## config.mk

```make
export PLATFORM = ihp-sg13g2
export DESIGN_NAME = imem_loader_flat
export DESIGN_NICKNAME = d
export VERILOG_FILES = /design/src/rtl/imem_loader_pkg.sv /design/src/rtl/imem_loader_if.sv /design/src/rtl/imem_word_pack.sv /design/src/rtl/imem_loader.sv /design/src/flat_wrapper.sv
export SDC_FILE = /design/constraint.sdc
export NUM_CORES = 1
export LEC_CHECK = 0
export BUFFER_PORTS_ARGS = -buffer_cell sg13g2_buf_2
export CORE_MARGIN = 20
export CORE_UTILIZATION = 64
export DETAILED_ROUTE_END_ITERATION = 8
export HOLD_SLACK_MARGIN = 0.12
export PLACE_DENSITY = 0.95
export SLEW_MARGIN = 0
export SYNTH_ARGS = -nofsm -noshare
export SYNTH_HDL_FRONTEND = slang
export SYNTH_HIERARCHICAL = 1
export SYNTH_SLANG_ARGS = --single-unit
```

## constraint.sdc

```tcl
create_clock -name clk -period 5.4 [get_ports clk]
set_clock_uncertainty 0.1 [all_clocks]
set_input_delay 0.54 -clock clk [delete_from_list [all_inputs] [get_ports clk]]
set_output_delay 0.54 -clock clk [all_outputs]
set_load 0.01 [all_outputs]
```

## src/rtl/imem_loader_pkg.sv

```systemverilog
// Shared types and constants for the instruction-memory loader.
// Holds the FSM state encoding and the stream/length field widths.
package imem_loader_pkg;

    localparam int BYTE_W = 8;
    localparam int LEN_W  = 16;

    typedef enum logic [2:0] {
        IDLE   = 3'd0,
        LEN_LO = 3'd1,
        LEN_HI = 3'd2,
        DATA   = 3'd3,
        CSUM   = 3'd4
    } state_e;

endpackage

```

## src/rtl/imem_loader_if.sv

```systemverilog
// Byte-stream handshake between the host byte source (master) and the loader (slave).
// A byte moves on every rising clk edge where rx_valid and rx_ready are both 1.
interface imem_loader_if;
    import imem_loader_pkg::*;

    logic [BYTE_W-1:0] rx_data;
    logic              rx_valid;
    logic              rx_ready;

    modport master (output rx_data, output rx_valid, input rx_ready);
    modport slave  (input rx_data, input rx_valid, output rx_ready);

endinterface

```

## src/rtl/imem_word_pack.sv

```systemverilog
// Little-endian byte-to-word assembler: byte k of a word lands in bits [8k+7:8k].
// word_next already contains the byte being accepted, so the caller can register it on the same edge.
module imem_word_pack
    import imem_loader_pkg::*;
#(
    parameter int WIDTH = 32
) (
    input  logic              clk,
    input  logic              reset,
    input  logic              clear,
    input  logic              byte_valid,
    input  logic [BYTE_W-1:0] byte_in,
    output logic [WIDTH-1:0]  word_next,
    output logic              word_complete
);

    localparam int BYTES = WIDTH / BYTE_W;
    localparam int IDX_W = (BYTES > 1) ? $clog2(BYTES) : 1;

    logic [IDX_W-1:0] idx_q, idx_d;
    logic [WIDTH-1:0] asm_q, asm_d;

    always_comb begin
        asm_d         = asm_q;
        idx_d         = idx_q;
        word_complete = 1'b0;
        if (byte_valid) begin
            for (int k = 0; k < BYTES; k++) begin
                if (idx_q == IDX_W'(k)) begin
                    asm_d[k*BYTE_W +: BYTE_W] = byte_in;
                end
            end
            if (idx_q == IDX_W'(BYTES - 1)) begin
                word_complete = 1'b1;
                idx_d         = '0;
            end else begin
                idx_d = idx_q + IDX_W'(1);
            end
        end
        word_next = asm_d;
        if (clear) begin
            idx_d = '0;
            asm_d = '0;
        end
    end

    always_ff @(posedge clk or posedge reset) begin
        if (reset) begin
            idx_q <= '0;
            asm_q <= '0;
        end else begin
            idx_q <= idx_d;
            asm_q <= asm_d;
        end
    end

endmodule

```

## src/rtl/imem_loader.sv

```systemverilog
// Loads a length-prefixed byte image into the instruction EBRAM and holds the CPU meanwhile.
// Define IMEM_LOADER_CHECKSUM_EN to require a trailing byte making the 8-bit data sum zero.
module imem_loader
    import imem_loader_pkg::*;
#(
    parameter int   DEPTH     = 512,
    parameter int   DEPTH_LOG = 9,
    parameter int   WIDTH     = 32,
    parameter logic BOOT_HOLD = 1'b1
) (
    input  logic                 clk,
    input  logic                 reset,
    input  logic                 start,
    imem_loader_if.slave         rx,
    output logic                 mem_we,
    output logic [DEPTH_LOG-1:0] mem_addr,
    output logic [WIDTH-1:0]     mem_wdata,
    output logic                 busy,
    output logic                 done,
    output logic                 error,
    output logic                 cpu_hold,
    output state_e               dbg_state
);

    state_e               state_q, state_d;
    logic [LEN_W-1:0]     len_q, len_d;
    logic [LEN_W-1:0]     word_idx_q, word_idx_d;
    logic                 mem_we_q, mem_we_d;
    logic [DEPTH_LOG-1:0] mem_addr_q, mem_addr_d;
    logic [WIDTH-1:0]     mem_wdata_q, mem_wdata_d;
    logic                 busy_q, busy_d;
    logic                 done_q, done_d;
    logic                 error_q, error_d;
    logic                 cpu_hold_q, cpu_hold_d;
`ifdef IMEM_LOADER_CHECKSUM_EN
    logic [BYTE_W-1:0]    sum_q, sum_d;
`endif

    logic                 rx_ready_c;
    logic                 accept;
    logic                 pack_clear;
    logic                 word_complete;
    logic [WIDTH-1:0]     word_next;
    logic [LEN_W-1:0]     len_full;

    always_comb begin
        rx_ready_c = 1'b0;
        case (state_q)
            LEN_LO, LEN_HI, DATA: rx_ready_c = 1'b1;
`ifdef IMEM_LOADER_CHECKSUM_EN
            CSUM:                 rx_ready_c = 1'b1;
`endif
            default:              rx_ready_c = 1'b0;
        endcase
    end

    assign rx.rx_ready = rx_ready_c;
    assign accept      = rx.rx_valid && rx_ready_c;
    assign len_full    = {rx.rx_data, len_q[BYTE_W-1:0]};

    imem_word_pack #(.WIDTH(WIDTH)) u_pack (
        .clk           (clk),
        .reset         (reset),
        .clear         (pack_clear),
        .byte_valid    (accept && (state_q == DATA)),
        .byte_in       (rx.rx_data),
        .word_next     (word_next),
        .word_complete (word_complete)
    );

    always_comb begin
        state_d     = state_q;
        len_d       = len_q;
        word_idx_d  = word_idx_q;
        mem_we_d    = 1'b0;
        mem_addr_d  = mem_addr_q;
        mem_wdata_d = mem_wdata_q;
        busy_d      = busy_q;
        done_d      = done_q;
        error_d     = error_q;
        cpu_hold_d  = cpu_hold_q;
        pack_clear  = 1'b0;
`ifdef IMEM_LOADER_CHECKSUM_EN
        sum_d       = sum_q;
`endif
        case (state_q)
            IDLE: begin
                if (start) begin
                    state_d    = LEN_LO;
                    done_d     = 1'b0;
                    error_d    = 1'b0;
                    busy_d     = 1'b1;
                    cpu_hold_d = 1'b1;
                    len_d      = '0;
                    word_idx_d = '0;
                    pack_clear = 1'b1;
`ifdef IMEM_LOADER_CHECKSUM_EN
                    sum_d      = '0;
`endif
                end
            end
            LEN_LO: begin
                if (accept) begin
                    len_d[BYTE_W-1:0] = rx.rx_data;
                    state_d           = LEN_HI;
                end
            end
            LEN_HI: begin
                if (accept) begin
                    len_d = len_full;
                    if (len_full == '0) begin
`ifdef IMEM_LOADER_CHECKSUM_EN
                        state_d    = CSUM;
`else
                        state_d    = IDLE;
                        done_d     = 1'b1;
                        busy_d     = 1'b0;
                        cpu_hold_d = 1'b0;
`endif
                    end else if (len_full > LEN_W'(DEPTH)) begin
                        // The core stays held: the memory image is not trustworthy.
                        state_d = IDLE;
                        error_d = 1'b1;
                        busy_d  = 1'b0;
                    end else begin
                        state_d    = DATA;
                        word_idx_d = '0;
                        pack_clear = 1'b1;
                    end
                end
            end
            DATA: begin
                if (accept) begin
`ifdef IMEM_LOADER_CHECKSUM_EN
                    sum_d = sum_q + rx.rx_data;
`endif
                    if (word_complete) begin
                        mem_we_d    = 1'b1;
                        mem_addr_d  = word_idx_q[DEPTH_LOG-1:0];
                        mem_wdata_d = word_next;
                        word_idx_d  = word_idx_q + LEN_W'(1);
                        if (word_idx_q == len_q - LEN_W'(1)) begin
`ifdef IMEM_LOADER_CHECKSUM_EN
                            state_d    = CSUM;
`else
                            state_d    = IDLE;
                            done_d     = 1'b1;
                            busy_d     = 1'b0;
                            cpu_hold_d = 1'b0;
`endif
                        end
                    end
                end
            end
            CSUM: begin
`ifdef IMEM_LOADER_CHECKSUM_EN
                if (accept) begin
                    state_d = IDLE;
                    busy_d  = 1'b0;
                    if (BYTE_W'(sum_q + rx.rx_data) == '0) begin
                        done_d     = 1'b1;
                        cpu_hold_d = 1'b0;
                    end else begin
                        error_d = 1'b1;
                    end
                end
`else
                state_d = IDLE;
`endif
            end
            default: state_d = IDLE;
        endcase
    end

    always_ff @(posedge clk or posedge reset) begin
        if (reset) begin
            state_q     <= IDLE;
            len_q       <= '0;
            word_idx_q  <= '0;
            mem_we_q    <= 1'b0;
            mem_addr_q  <= '0;
            mem_wdata_q <= '0;
            busy_q      <= 1'b0;
            done_q      <= 1'b0;
            error_q     <= 1'b0;
            cpu_hold_q  <= BOOT_HOLD;
`ifdef IMEM_LOADER_CHECKSUM_EN
            sum_q       <= '0;
`endif
        end else begin
            state_q     <= state_d;
            len_q       <= len_d;
            word_idx_q  <= word_idx_d;
            mem_we_q    <= mem_we_d;
            mem_addr_q  <= mem_addr_d;
            mem_wdata_q <= mem_wdata_d;
            busy_q      <= busy_d;
            done_q      <= done_d;
            error_q     <= error_d;
            cpu_hold_q  <= cpu_hold_d;
`ifdef IMEM_LOADER_CHECKSUM_EN
            sum_q       <= sum_d;
`endif
        end
    end

    assign mem_we    = mem_we_q;
    assign mem_addr  = mem_addr_q;
    assign mem_wdata = mem_wdata_q;
    assign busy      = busy_q;
    assign done      = done_q;
    assign error     = error_q;
    assign cpu_hold  = cpu_hold_q;
    assign dbg_state = state_q;

endmodule
```

## src/flat_wrapper.sv

```systemverilog
// flat-port wrapper written by rule: the top's interface ports become plain ports
module imem_loader_flat import imem_loader_pkg::*;
#(
    parameter int   DEPTH     = 512,
    parameter int   DEPTH_LOG = 9,
    parameter int   WIDTH     = 32,
    parameter logic BOOT_HOLD = 1'b1
)
  (clk, reset, start, mem_we, mem_addr, mem_wdata, busy, done, error, cpu_hold, dbg_state, rx_rx_data, rx_rx_valid, rx_rx_ready);
  imem_loader_if rx_i ();
  input  logic clk;
  input  logic reset;
  input  logic start;
  output logic mem_we;
  output logic [DEPTH_LOG-1:0] mem_addr;
  output logic [WIDTH-1:0] mem_wdata;
  output logic busy;
  output logic done;
  output logic error;
  output logic cpu_hold;
  output state_e dbg_state;
  input wire logic [$bits(rx_i.rx_data)-1:0] rx_rx_data;
  input wire logic [$bits(rx_i.rx_valid)-1:0] rx_rx_valid;
  output wire logic [$bits(rx_i.rx_ready)-1:0] rx_rx_ready;
  assign rx_i.rx_data = rx_rx_data;
  assign rx_i.rx_valid = rx_rx_valid;
  assign rx_rx_ready = rx_i.rx_ready;
  imem_loader #(.DEPTH(DEPTH), .DEPTH_LOG(DEPTH_LOG), .WIDTH(WIDTH), .BOOT_HOLD(BOOT_HOLD)) u_core (.clk(clk), .reset(reset), .start(start), .rx(rx_i), .mem_we(mem_we), .mem_addr(mem_addr), .mem_wdata(mem_wdata), .busy(busy), .done(done), .error(error), .cpu_hold(cpu_hold), .dbg_state(dbg_state));
endmodule
```

Word level (Yosys, flattened, before mapping)

Cells that the tools add are included.

Bits in registers: 115
Latch bits: 0
Memory bits (writable): 0
Memory bits (read-only): 0
Word-level logic and storage cells: 116
Memories: 0

Add/sub/neg operators: 3
$mul: 0
Div/mod/pow operators: 0
Order comparisons: 1
Equal/unequal tests: 18
Shifts and indexed selects: 0
Multiplexer cells: 62
Bitwise operators: 1
Reductions and logical operators: 18

Operators by type and width:

| kind                    | number |
|---|---|
| $mux W16                | 7 |
| $mux W32                | 2 |
| $pmux W16 S3            | 1 |
| $mux W8                 | 5 |
| $mux W1                 | 28 |
| $pmux W8 S3             | 1 |
| $reduce_and A7 Y1       | 3 |
| $mux W3                 | 6 |
| $add A16 B1 Y16 const B | 1 |
| $eq A16 B16 Y1          | 1 |
| $gt A16 B10 Y1 const B  | 1 |
| $logic_not A16 Y1       | 1 |
| $pmux W8 S2             | 1 |
| $sub A16 B1 Y16 const B | 1 |
| $pmux W3 S4             | 1 |
| $mux W2                 | 5 |
| $ne A2 B1 Y1 const B    | 5 |
| $ne A2 B2 Y1 const B    | 5 |
| $pmux W1 S3             | 3 |
| $eq A3 B2 Y1 const B    | 2 |
| $reduce_and A3 Y1       | 2 |
| $reduce_and A6 Y1       | 1 |
| $reduce_bool A2 Y1      | 3 |
| $reduce_and A5 Y1       | 1 |
| other kinds (13)        | 16 |

Depth between registers and ports, before layout

Gate-level depths: netlist of run 1.

Depth after elaboration: 9
Mapped depth: 13
Depth with buffers taken out: 9

Hierarchy

The synthesis of run 1 kept the hierarchy.

By module, submodules not included:

| module         | instances | cells each | area an instance (µm²) | sequential area each (µm²) |
|---|---|---|---|---|
| imem_loader    | 1         | 439        | 7,898.5                | 3,919.1 |
| imem_word_pack | 1         | 135        | 2,966.5                | 1,665.6 |

Least setup slack after synthesis of run 1

OpenSTA, ideal clock, no wires.

Path kind: input to register
Start point: input port rx_rx_valid
End point: register u_core.mem_wdata_q[10], in the netlist u_core/mem_wdata[10]
Arrival: 1,796 ps
Data required time: 5,178 ps
Path slack: 3,382 ps
Stages: 11
Buffers on the path: 4
Cell sequence: buf_4 > nand2_1 > inv_1 > nand3_1 > buf_2 > inv_1 > nand2_1 > buf_8 > inv_1 > buf_1 > mux2_1

Word-level cells in the longest chain between the ends: 4
Elaborated cells between the ends (all ways): 5

RTL lines:

| what                               | RTL line             | RTL |
|---|---|---|
| from (decl)                        | flat_wrapper.sv:23   | `input wire logic [$bits(rx_i.rx_valid)-1:0] rx_rx_valid;` |
| $logic_and A1 B1 Y1                | imem_loader.sv:58    | `assign accept = rx.rx_valid && rx_ready_c;` |
| $logic_and A1 B1 Y1                | imem_loader.sv:65    | `.byte_valid (accept && (state_q == DATA)),` |
| $mux W1                            | imem_word_pack.sv:27 | `if (byte_valid) begin` |
| net u_core.word_complete           | imem_loader.sv:42    | `logic word_complete;` |
| $reduce_and A3 Y1 (no source line) | -                    |  |
| to (signal assigned)               | imem_loader.sv:196   | `mem_wdata_q <= mem_wdata_d;` |
| to (decl)                          | imem_loader.sv:30    | `logic [WIDTH-1:0] mem_wdata_q, mem_wdata_d;` |

The timed path passes the listed nets, and every way through them passes these cells.
A chain may end at the register's enable or synchronous reset.

Worst setup path in the final report of run 1

Start point: register u_core.len_q[0]
End point: register u_core.u_pack.asm_q[29]

Word-level cells in the longest chain between the ends: 6
Elaborated cells between the ends (all ways): 7

RTL lines:

| what                        | RTL line             | RTL |
|---|---|---|
| from (decl)                 | imem_loader.sv:26    | `logic [LEN_W-1:0] len_q, len_d;` |
| from (signal assigned)      | imem_loader.sv:192   | `len_q <= len_d;` |
| $gt A16 B10 Y1              | imem_loader.sv:120   | `end else if (len_full > LEN_W'(DEPTH)) begin` |
| $mux W1                     | imem_loader.sv:120   |  |
| $mux W1 *                   | imem_loader.sv:111   | `if (len_full == '0) begin` |
| $mux W1 *                   | imem_loader.sv:109   | `if (accept) begin` |
| $pmux W1 S2 *               | imem_loader.sv:86    | `case (state_q)` |
| net u_core.pack_clear       | imem_loader.sv:41    | `logic pack_clear;` |
| $mux W32 *                  | imem_word_pack.sv:41 | `if (clear) begin` |
| net u_core.u_pack.asm_d[29] | imem_word_pack.sv:21 | `logic [WIDTH-1:0] asm_q, asm_d;` |
| to (signal assigned)        | imem_word_pack.sv:53 | `asm_q <= asm_d;` |
| to (decl)                   | imem_word_pack.sv:21 |  |

The timed path passes the listed nets; every way through them passes the cells marked *.

==> flow_summary.json, run 1 <==
{
  "r2r_end": "u_core/u_pack/asm_q[29]",
  "p_sw_uw": 676.1,
  "cp.arrival_ns": 2.70,
  "internal-power_mw": 2.027,
  "yosys.area.top_type_share": 0.5140,
  "place_hpwl_um": 14690,
  "clk_latency_ns": 0.43,
  "ys_ff_latch": 114,
  "relSlewSlack": 0.7907,
  "syn_area_um2": 10870,
  "synthFlopType": "dfrbpq_1",
  "ff2ff_path_depth": 11,
  "timing.final.crit_period_ns": 2.498,
  "cp-startpoint": "u_core/len_q[0]",
  "grt_usage": 0.1032,
  "syn_nets": 586,
  "clockRootBuffer": "buf_4",
  "cp_data_required_time_ns": 5.61,
  "peakVddDrop_uv": 5014,
  "coreArea_um2": 16230,
  "viasPerCell": 7.149,
  "dp.cells": 637,
  "area_growth_syn_to_layout_pct": 11.34,
  "critPathMaxFanout": 8,
  "rrSetupSlack_ns": 2.90,
  "total_power_mw": 2.703,
  "post-cts-setup-buffers": 0,
  "rsz0062_at_grt": "no",
  "grt_overflow": 0,
  "worstSetupPathType": "reg2reg",
  "dr.first_iter.drc_count": 419,
  "path_clk_slew_ns": 0.03,
  "setup_violations": 0,
  "num_io_pins": 62,
  "ant_nets": 0,
  "preCtsSetupSlack_ns": 3.063,
  "hold_start": "u_core/mem_addr[4]",
  "rr_startpoint": "u_core/len_q[0]",
  "clkPwrFrac": 0.266,
  "via_count": 5004,
  "die_h_um": 170.3,
  "antenna_cells": 0,
  "stdcell_count": 700,
  "timing.final.ws_setup_ns": 2.902,
  "avgSynthCellArea_um2": 18.93,
  "cts_resized": 0,
  "end_kind": "flip-flop",
  "grt_pass1_vias": 4821,
  "yosysWarnings": 5,
  "swShare": 0.2501,
  "grt_pass1_wl_um": 33750,
  "wirelength_metal2_um": 10980,
  "nWellTaps": 0,
  "layout.nets": 700,
  "hold_violations": 0,
  "cp-endpoint": "u_core/u_pack/asm_q[29]",
  "cts_buffer_depth": 3,
  "holdWs_ns": 0.1879,
  "start_util": 0.6697,
  "slew_viol_final": 0,
  "antenna_found_initial": 0,
  "ys_top_cells_by_count": "114 x dfrbpq_1, 80 x mux2_1, 49 x inv_1",
  "worst-slew-pin-transition_ns": 0.5247,
  "place_congestion": 0.5255,
  "port_buffers": 60,
  "p_leak_nw": 349.3,
  "violations": "max-fanout violations",
  "cts.sinks": 114,
  "holdBufCountCts": 0,
  "metal4_length_um": 1989,
  "first_pass_iters": 4,
  "status": "finished, violations left",
  "drc": 0,
  "grt_start_max_net_pins": 17,
  "synthTopCellsByArea": "dfrbpq_1 51%, mux2_1 13%, a22oi_1 3.7%",
  "start_kind": "flip-flop",
  "die_w_um": 170.3,
  "hold_path.class": "reg2reg",
  "routed_wl_um": 21870,
  "power_density_nw_per_um2": 223.5,
  "route.metal3.wl_um": 8872,
  "synth_largest_area_cell": "dfrbpq_1",
  "drive_gt1_frac": 0.1786,
  "max_freq_mhz": 400.3,
  "seq_area_frac_synth": 0.5140,
  "maxCapViolations": 0,
  "p_comb_frac": 0.210,
  "power_frac_seq": 0.524,
  "drv_fanout": 1,
  "synth.distinct_cells": 38,
  "cts_tree": "built",
  "num_rows": 33,
  "numCtsBuffers": 49,
  "htreeDepth": 5,
  "setup_tns_ns": 0,
  "yosysMostFrequentCell": "dfrbpq_1",
  "wl_per_cell_um": 31.24,
  "dieArea_um2": 29000,
  "syn_inst": 574,
  "fin_crit_sh": 0.4626
}
placed cells by master (no fill, tap or decap), types with 10 or more instances in the layout:
cell,netlist,layout
o21ai_1,30,30
mux2_1,80,80
inv_1,49,63
dfrbpq_1,114,114
buf_1,27,50
buf_4,5,33
nor2_1,11,11
nor3_1,17,17
nand3_1,10,10
nor4_1,10,10
buf_2,4,60
a21oi_1,10,10
nor2b_1,43,43
nand2_1,30,30
a22oi_1,37,37
buf_8,9,16
a21o_1,18,18
layout make-up:
type	instances	area, µm²
tie	1	7.258
multi-input combinational	363	4400
fill	624	4128
inverter	49	266.7
timing repair buffer	110	907.2
clock buffer	49	856.4
sequential	114	5585
clock inverter	14	76.20
worst max-delay path, cell delays in order (launching register included):
cell and delay, ns:
dfrbpq_1 0.24, nor4_2 0.36, nand3b_1 0.24, xnor2_1 0.20, nor3_1 0.15, a21oi_1 0.06, nor2_1 0.21, buf_1 0.20
buf_1 0.17, buf_1 0.17, buf_1 0.19, nor2b_1 0.07
registers in the layout, indices dropped and copies added, names as in the netlist:
signal / cells
u_core/dbg_state: 2
u_core/cpu_hold: 1
u_core/busy: 1
u_core/mem_wdata: 32
u_core/done: 1
u_core/error: 1
u_core/mem_we: 1
u_core/word_idx_q: 16
u_core/u_pack/asm_q: 32
u_core/mem_addr: 9
u_core/u_pack/idx_q: 2
u_core/len_q: 16
metal layers:
layer | track usage | up-vias | part of all wire
Metal1 | - | 2316 | -
Metal2 | 0.2746 | 2330 | 0.50
Metal3 | 0.1475 | 352 | 0.41
Metal4 | 0.006975 | 6 | 0.091
Metal5 | 0 | - | 0.0015
metrics by stage:
| stage | cell area [µm²] | utilization |
|---|---|---|
| final | 12100 | 0.7456 |
| after floorplan | 10870 | - |
| after CTS | 12100 | 0.7456 |
| after detailed placement | 11170 | 0.6881 |
| after global routing | 12100 | 0.7456 |
| after global placement | 11170 | 0.6881 |
power groups by stage:
| stage | combinational, mW | clock, mW | sequential [mW] |
|---|---|---|---|
| finish | 0.568 | 0.719 | 1.42 |
| global route | 0.614 | 0.769 | 1.42 |
| CTS | 0.557 | 0.718 | 1.41 |
| detailed placement | 0.537 | 0 | 1.42 |
| global placement | 0.508 | 0 | 1.41 |
| floorplan | 0.497 | 0 | 1.38 |
cells by family (layout without fill, tap and decap cells):
group / after synthesis / in the layout / share of synthesized area
AO/OA/AOI/OAI: 97 / 97 / 0.09406
XOR/XNOR: 15 / 15 / 0.02004
other: 1 / 1 / 0.0006680
AND/OR/NAND/NOR: 164 / 164 / 0.1443
multiplexers: 87 / 87 / 0.1465
flip-flops: 114 / 114 / 0.5140
buffers and inverters: 96 / 222 / 0.08049
how the worst min path moves through the flow:
stage / endpoint / slack, ns / depth (start not counted)
global route: u_core/mem_addr[0] / 0.21 / 2
detailed placement: u_core/mem_addr[7] / 0.18 / 2
global placement: u_core/mem_addr[7] / 0.17 / 2
floorplan: u_core/mem_addr[0] / 0.19 / 2
finish: u_core/mem_addr[4] / 0.19 / 2
CTS: u_core/mem_addr[7] / 0.19 / 2
Power figures use the tool's default switching activity.
==> run 2: changes to the inputs <==
Settings changed: CORE_UTILIZATION 64 to 53, PLACE_DENSITY 0.95 to 0.85.
Clock period 5.4 ns to 2.2 ns, I/O delays scaled along.
==> run 2 against run 1 <==
Against the previous run:
- the run still ends with max-fanout violations unresolved
- sequential power increased by 150%
- global-route usage down 1.4 points
- clock power rose to 4.2 times the previous value
- worst hold slack worse by 0.049 ns
- critical path depth shrank 2
- count of clock-buffer cells in the layout unchanged
- non-clock buffer count up 13
- sequential share of layout area fell by 2.9 points
- final cell count increased by 1.9%
- combinational power up 150%
- final area is 6.7% higher
- setup slack worse by 2.7 ns
- highest routed layer unchanged
==> flow_summary.json, run 2 (synthesis gave the netlist of run 1 again) <==
{
  "p_leak_nw": 549.5,
  "port_buffers": 60,
  "hold_depth": 3,
  "cp-startpoint": "u_core/len_q[1]",
  "rr_startpoint": "u_core/len_q[1]",
  "area_growth_syn_to_layout_pct": 18.85,
  "viasPerCell": 6.822,
  "rsz0062_at_grt": "no",
  "dieArea_um2": 33560,
  "start_kind": "flip-flop",
  "ff2ff_path_depth": 9,
  "layout_common_cells": "114 x dfrbpq_1, 80 x mux2_1, 63 x inv_1, 63 x buf_2, 54 x buf_1",
  "violations": "max-fanout violations",
  "fin_crit_sh": 0.9130,
  "route.metal3.wl_um": 9122,
  "nWellTaps": 0,
  "timing.final.crit_period_ns": 2.009,
  "total_power_mw": 7.912,
  "slew_viol_final": 0,
  "routed_wl_um": 22050,
  "internal-power_mw": 6.067,
  "via_count": 4864,
  "critPathMaxFanout": 8,
  "grt_pass1_vias": 4756,
  "end_kind": "flip-flop",
  "clockRootBuffer": "buf_8",
  "cp_data_required_time_ns": 2.34,
  "dr.first_iter.drc_count": 344,
  "power_frac_seq": 0.440,
  "stdcell_count": 713,
  "num_io_pins": 62,
  "grt_pass1_wl_um": 34200,
  "worst-slew-pin-transition_ns": 0.5364,
  "hold_start": "rx_rx_data[6]",
  "first_pass_iters": 5,
  "dp.cells": 646,
  "wirelength_metal2_um": 11450,
  "num_rows": 37,
  "hold_path.class": "in2reg",
  "grt_overflow": 0,
  "p_sw_mw": 1.844,
  "layout.nets": 713,
  "antenna_cells": 0,
  "swShare": 0.2330,
  "cts.sinks": 114,
  "htreeDepth": 5,
  "grt_usage": 0.08933,
  "clk_latency_ns": 0.36,
  "max_freq_mhz": 497.9,
  "wl_per_cell_um": 30.93,
  "place_congestion": 0.5185,
  "ant_nets": 0,
  "peakVddDrop_uv": 8734,
  "power_density_nw_per_um2": 612.6,
  "drc": 0,
  "die_h_um": 183.2,
  "final_common_cell": "dfrbpq_1",
  "maxCapViolations": 0,
  "post-cts-setup-buffers": 0,
  "grt_start_max_net_pins": 17,
  "numCtsBuffers": 49,
  "clkPwrFrac": 0.383,
  "die_w_um": 183.2,
  "metal4_length_um": 1420,
  "status": "finished, violations left",
  "cts_tree": "built",
  "drive_gt1_frac": 0.1823,
  "p_comb_frac": 0.177,
  "drv_fanout": 1,
  "relSlewSlack": 0.7861,
  "cts_resized": 0,
  "setup_tns_ns": 0,
  "rrSetupSlack_ns": 0.19,
  "coreArea_um2": 19940,
  "cp.arrival_ns": 2.14,
  "start_util": 0.5450,
  "hold_violations": 0,
  "cts_buffer_depth": 3,
  "worstSetupPathType": "reg2reg",
  "antenna_found_initial": 0,
  "path_clk_slew_ns": 0.02,
  "place_hpwl_um": 14540,
  "setup_violations": 0
}
run 2: changes by cell type in the layout (fill, tap and decap cells not counted):
cell,previous run,this run
buf_1,50,54
buf_16,0,16
buf_8,16,35
buf_2,60,63
dlygate4sd3_1,0,4
buf_4,33,0
run 2: worst paths after layout:
| path | endpoint |
|---|---|
| hold reg to reg | u_core/mem_addr[0] |
| min in group asynchronous | u_core/u_pack/asm_q[21] |
| max in group asynchronous | u_core/u_pack/asm_q[6] |
| setup / recovery | u_core/u_pack/asm_q[12] |
| hold / removal | u_core/u_pack/asm_q[6] |
| setup reg to reg | u_core/u_pack/asm_q[12] |
run 2: power by group through the flow:
stage | Clock [mW] | Sequential [mW] | Combinational (mW)
6_report | 3.03 | 3.48 | 1.40
2_1_floorplan | 0 | 3.39 | 1.22
3_5_place_dp | 0 | 3.48 | 1.33
3_3_place_gp | 0 | 3.46 | 1.27
5_1_grt | 3.16 | 3.51 | 1.52
4_1_cts | 3.03 | 3.47 | 1.38
run 2: worst max-delay path: stages, from the launching register on:
cell and delay, ns:
dfrbpq_1 0.26, nor4_2 0.21, nand3b_1 0.22, xnor2_1 0.19, nor3_1 0.13, a21oi_1 0.05
nor2_1 0.26, buf_1 0.21, buf_1 0.18, nor2b_1 0.07
run 2: through the flow:
step / utilization / instance area [µm²] / setup slack, ns / hold slack (ns)
after floorplan: - / 10870 / 0.2842 / 0.1877
final: 0.6477 / 12910 / 0.1914 / 0.1388
after CTS: 0.6477 / 12910 / 0.2024 / 0.1245
after global routing: 0.6477 / 12910 / 0.001722 / 0.1272
after detailed placement: 0.5652 / 11270 / 0.2569 / 0.1750
after global placement: 0.5652 / 11270 / 0.3176 / 0.1708
run 2: timing repair:
item                                   in CTS  in global routing
hold buffers                                4                  0
setup endpoints to repair                   0                  0
endpoints found under the hold margin       7                  0
run 2: per-layer routing:
layer | vias up | GRT usage | part of all wire
Metal5 | - | 0 | 0.0028
Metal4 | 9 | 0.003630 | 0.064
Metal1 | 2344 | - | -
Metal3 | 242 | 0.1299 | 0.41
Metal2 | 2269 | 0.2369 | 0.52
run 2: area by class of cell:
cell class	count	area, µm²
fill	894	7024
sequential	114	5585
multi-input combinational	363	4400
clock buffer	49	1504
timing repair buffer	123	1076
inverter	49	266.7
clock inverter	14	76.20
tie	1	7.258
==> run 3: changes to the inputs <==
Settings changed: ABC_AREA set to 1.
==> run 3 against run 2 <==
Against the previous run:
- the run still ends with max-fanout violations unresolved
- final cell count up 13%
- count of clock-buffer cells in the layout unchanged
- sequential cell count unchanged
- synthesized cell count up 11%
- register-to-register slack worse by 0.06 ns
- sequential power up 17%
- total power up 6.1%
- first-iteration DRC count down 0.29%
- final area down 5.7%
==> flow_summary.json, run 3 <==
{
  "grt_overflow": 0,
  "nWellTaps": 0,
  "grt_pass1_wl_um": 30650,
  "ant_nets": 0,
  "start_kind": "flip-flop",
  "grt_pass1_vias": 4664,
  "place_congestion": 0.5215,
  "layout_common_cells": "111 x dfrbpq_1, 103 x inv_1, 92 x nand2_1",
  "path_clk_slew_ns": 0.04,
  "ys_ff_latch": 114,
  "end_kind": "flip-flop",
  "via_count": 4745,
  "clk_latency_ns": 0.42,
  "clockRootBuffer": "buf_4",
  "relSlewSlack": 0.8698,
  "viasPerCell": 5.873,
  "final_common_cell": "dfrbpq_1",
  "wl_per_cell_um": 24.40,
  "ff2ff_path_depth": 17,
  "seq_area_frac_synth": 0.5480,
  "grt_usage": 0.08439,
  "dieArea_um2": 31920,
  "num_rows": 35,
  "rr_startpoint": "u_core/len_q[1]",
  "dr.first_iter.drc_count": 343,
  "cp_data_required_time_ns": 2.41,
  "cp.arrival_ns": 2.28,
  "status": "finished, violations left",
  "port_buffers": 60,
  "antenna_cells": 0,
  "synthFlopType": "dfrbpq_1",
  "syn_area_um2": 10190,
  "critPathMaxFanout": 5,
  "hold_path.class": "reg2reg",
  "fin_area_um2": 12170,
  "hold_depth": 2,
  "p_leak_nw": 466.9,
  "setup_tns_ns": 0,
  "cts_buffer_depth": 3,
  "layout.nets": 808,
  "p_comb_frac": 0.305,
  "swShare": 0.2820,
  "drive_gt1_frac": 0.2116,
  "ys_top_cells_by_count": "114 x dfrbpq_1, 97 x nand2_1, 94 x inv_1",
  "p_sw_mw": 2.367,
  "power_density_nw_per_um2": 689.5,
  "setup_violations": 0,
  "hold_violations": 0,
  "r2r_end": "u_core/done",
  "first_pass_iters": 4,
  "syn_inst": 635,
  "peakVddDrop_uv": 11510,
  "die_h_um": 178.7,
  "rrSetupSlack_ns": 0.13,
  "yosysWarnings": 5,
  "power_frac_seq": 0.485,
  "routed_wl_um": 19710,
  "fillerInstances": 850,
  "place_hpwl_um": 13920,
  "rsz0062_at_grt": "yes",
  "start_util": 0.5572,
  "numCtsBuffers": 49,
  "hold_start": "u_core/mem_addr[6]",
  "area_growth_syn_to_layout_pct": 19.44,
  "max_freq_mhz": 482.9,
  "slew_viol_final": 0,
  "drv_fanout": 1,
  "worstSetupPathType": "reg2reg",
  "violations": "max-fanout violations",
  "synth_largest_area_cell": "dfrbpq_1",
  "cts_tree": "built",
  "timing.final.crit_period_ns": 2.071,
  "synth.distinct_cells": 29,
  "syn_nets": 647,
  "clkPwrFrac": 0.209,
  "die_w_um": 178.7,
  "num_io_pins": 62,
  "hold_end": "u_core/mem_addr[6]",
  "worst-slew-pin-transition_ns": 0.3264,
  "maxCapViolations": 0,
  "internal-power_mw": 6.026,
  "avgSynthCellArea_um2": 16.05,
  "postPlaceCellArea_um2": 10890,
  "cts.sinks": 114,
  "grt_start_max_net_pins": 17,
  "antenna_found_initial": 0,
  "fin_crit_sh": 0.9412,
  "htreeDepth": 5,
  "synthTopCellsByArea": "dfrbpq_1 55%, nand2_1 6.9%, mux2_1 5.7%",
  "coreArea_um2": 18290,
  "finish.utilization": 0.6656,
  "drc": 0,
  "yosys.area.top_type_share": 0.5480,
  "yosysMostFrequentCell": "dfrbpq_1"
}
## run 3: cell types whose count changed after synthesis, moves of 13 or more
cell     previous run  this run
nand3_1            10        42
nor2_1             11        68
nor2_2              1        17
a21o_1             18         3
buf_1              27        12
a22oi_1            37         1
nand2_2             2        15
a21oi_1            10        25
mux2_1             80        32
nand2_1            30        97
inv_1              49        94
nor2b_1            43         2
nor3_1             17        37
## run 3: cell families after synthesis
family / Yosys count / share of synthesized area
simple gates: 297 / 0.2446
buf+inv: 118 / 0.07602
flops: 114 / 0.5480
compound gates: 59 / 0.05376
mux: 32 / 0.05697
xor+xnor: 14 / 0.01994
other cells: 1 / 0.0007121
## run 3: what timing repair did
item,in CTS,in global routing
endpoints found under the hold margin,61,0
hold buffers,15,0
setup buffers,0,6
gates resized for setup,0,20
endpoints found under the setup margin,0,53
## run 3: power groups by stage
stage | clock, mW | combinational [mW] | sequential [mW]
4_1_cts | 1.76 | 2.47 | 4.06
3_5_place_dp | 0 | 2.41 | 4.09
3_3_place_gp | 0 | 2.32 | 4.06
6_report | 1.76 | 2.56 | 4.07
5_1_grt | 1.89 | 2.83 | 4.12
2_1_floorplan | 0 | 1.60 | 4.12
## run 3: worst max path at each step
| stage | from | endpoint |
|---|---|---|
| 6_report | u_core/len_q[1] | u_core/done |
| 5_1_grt | u_core/len_q[1] | u_core/done |
| 2_1_floorplan | reset | u_core/busy |
| 3_5_place_dp | u_core/len_q[1] | u_core/done |
| 4_1_cts | u_core/word_idx_q[1] | u_core/word_idx_q[15] |
| 3_3_place_gp | u_core/len_q[1] | u_core/mem_wdata[17] |
## run 3: final cells by class
| cell class | count | area (µm²) | area share |
|---|---|---|---|
| Sequential cell | 114 | 5590 | 0.4592 |
| Multi-Input combinational cell | 402 | 3861 | 0.3172 |
| Timing Repair Buffer | 133 | 1254 | 0.1030 |
| Clock buffer | 49 | 856.4 | 0.07035 |
| Inverter | 95 | 528.0 | 0.04337 |
| Clock inverter | 14 | 76.20 | 0.006260 |
| Tie cell | 1 | 7.258 | 0.0005962 |
## run 3: critical path, stage by stage, from the launching register on
cell and delay [ns]:
dfrbpq_2 0.22, nor2_2 0.09, nand4_1 0.19, nor3_2 0.19
nand4_1 0.13, buf_2 0.12, nor3_2 0.09, nand3_1 0.17
nand2_1 0.07, nand2_1 0.05, nand2_1 0.04, nand2_1 0.05
nor2b_1 0.07, nand2_2 0.07, nand2_2 0.06, nand3_1 0.12
nand2_1 0.06, nand2_1 0.05
## run 3: routing by layer
layer   wire length [µm]  share of wire  track usage
Metal3              7717           0.39       0.1169
Metal2             10900           0.55       0.2285
Metal5                14        0.00071            0
Metal4              1078          0.055     0.005993
## run 3: per-stage QoR
step	total power, mW	instances	hold slack [ns]	setup WS [ns]
6_report	8.393	808	0.1939	0.1294
5_1_grt	8.841	808	0.2143	-0.04559
4_1_cts	8.291	802	0.2004	0.02842
3_5_place_dp	6.499	724	0.1904	0.08617
3_3_place_gp	6.384	724	0.1780	0.2465
2_1_floorplan	5.720	635	0.1660	0.2842
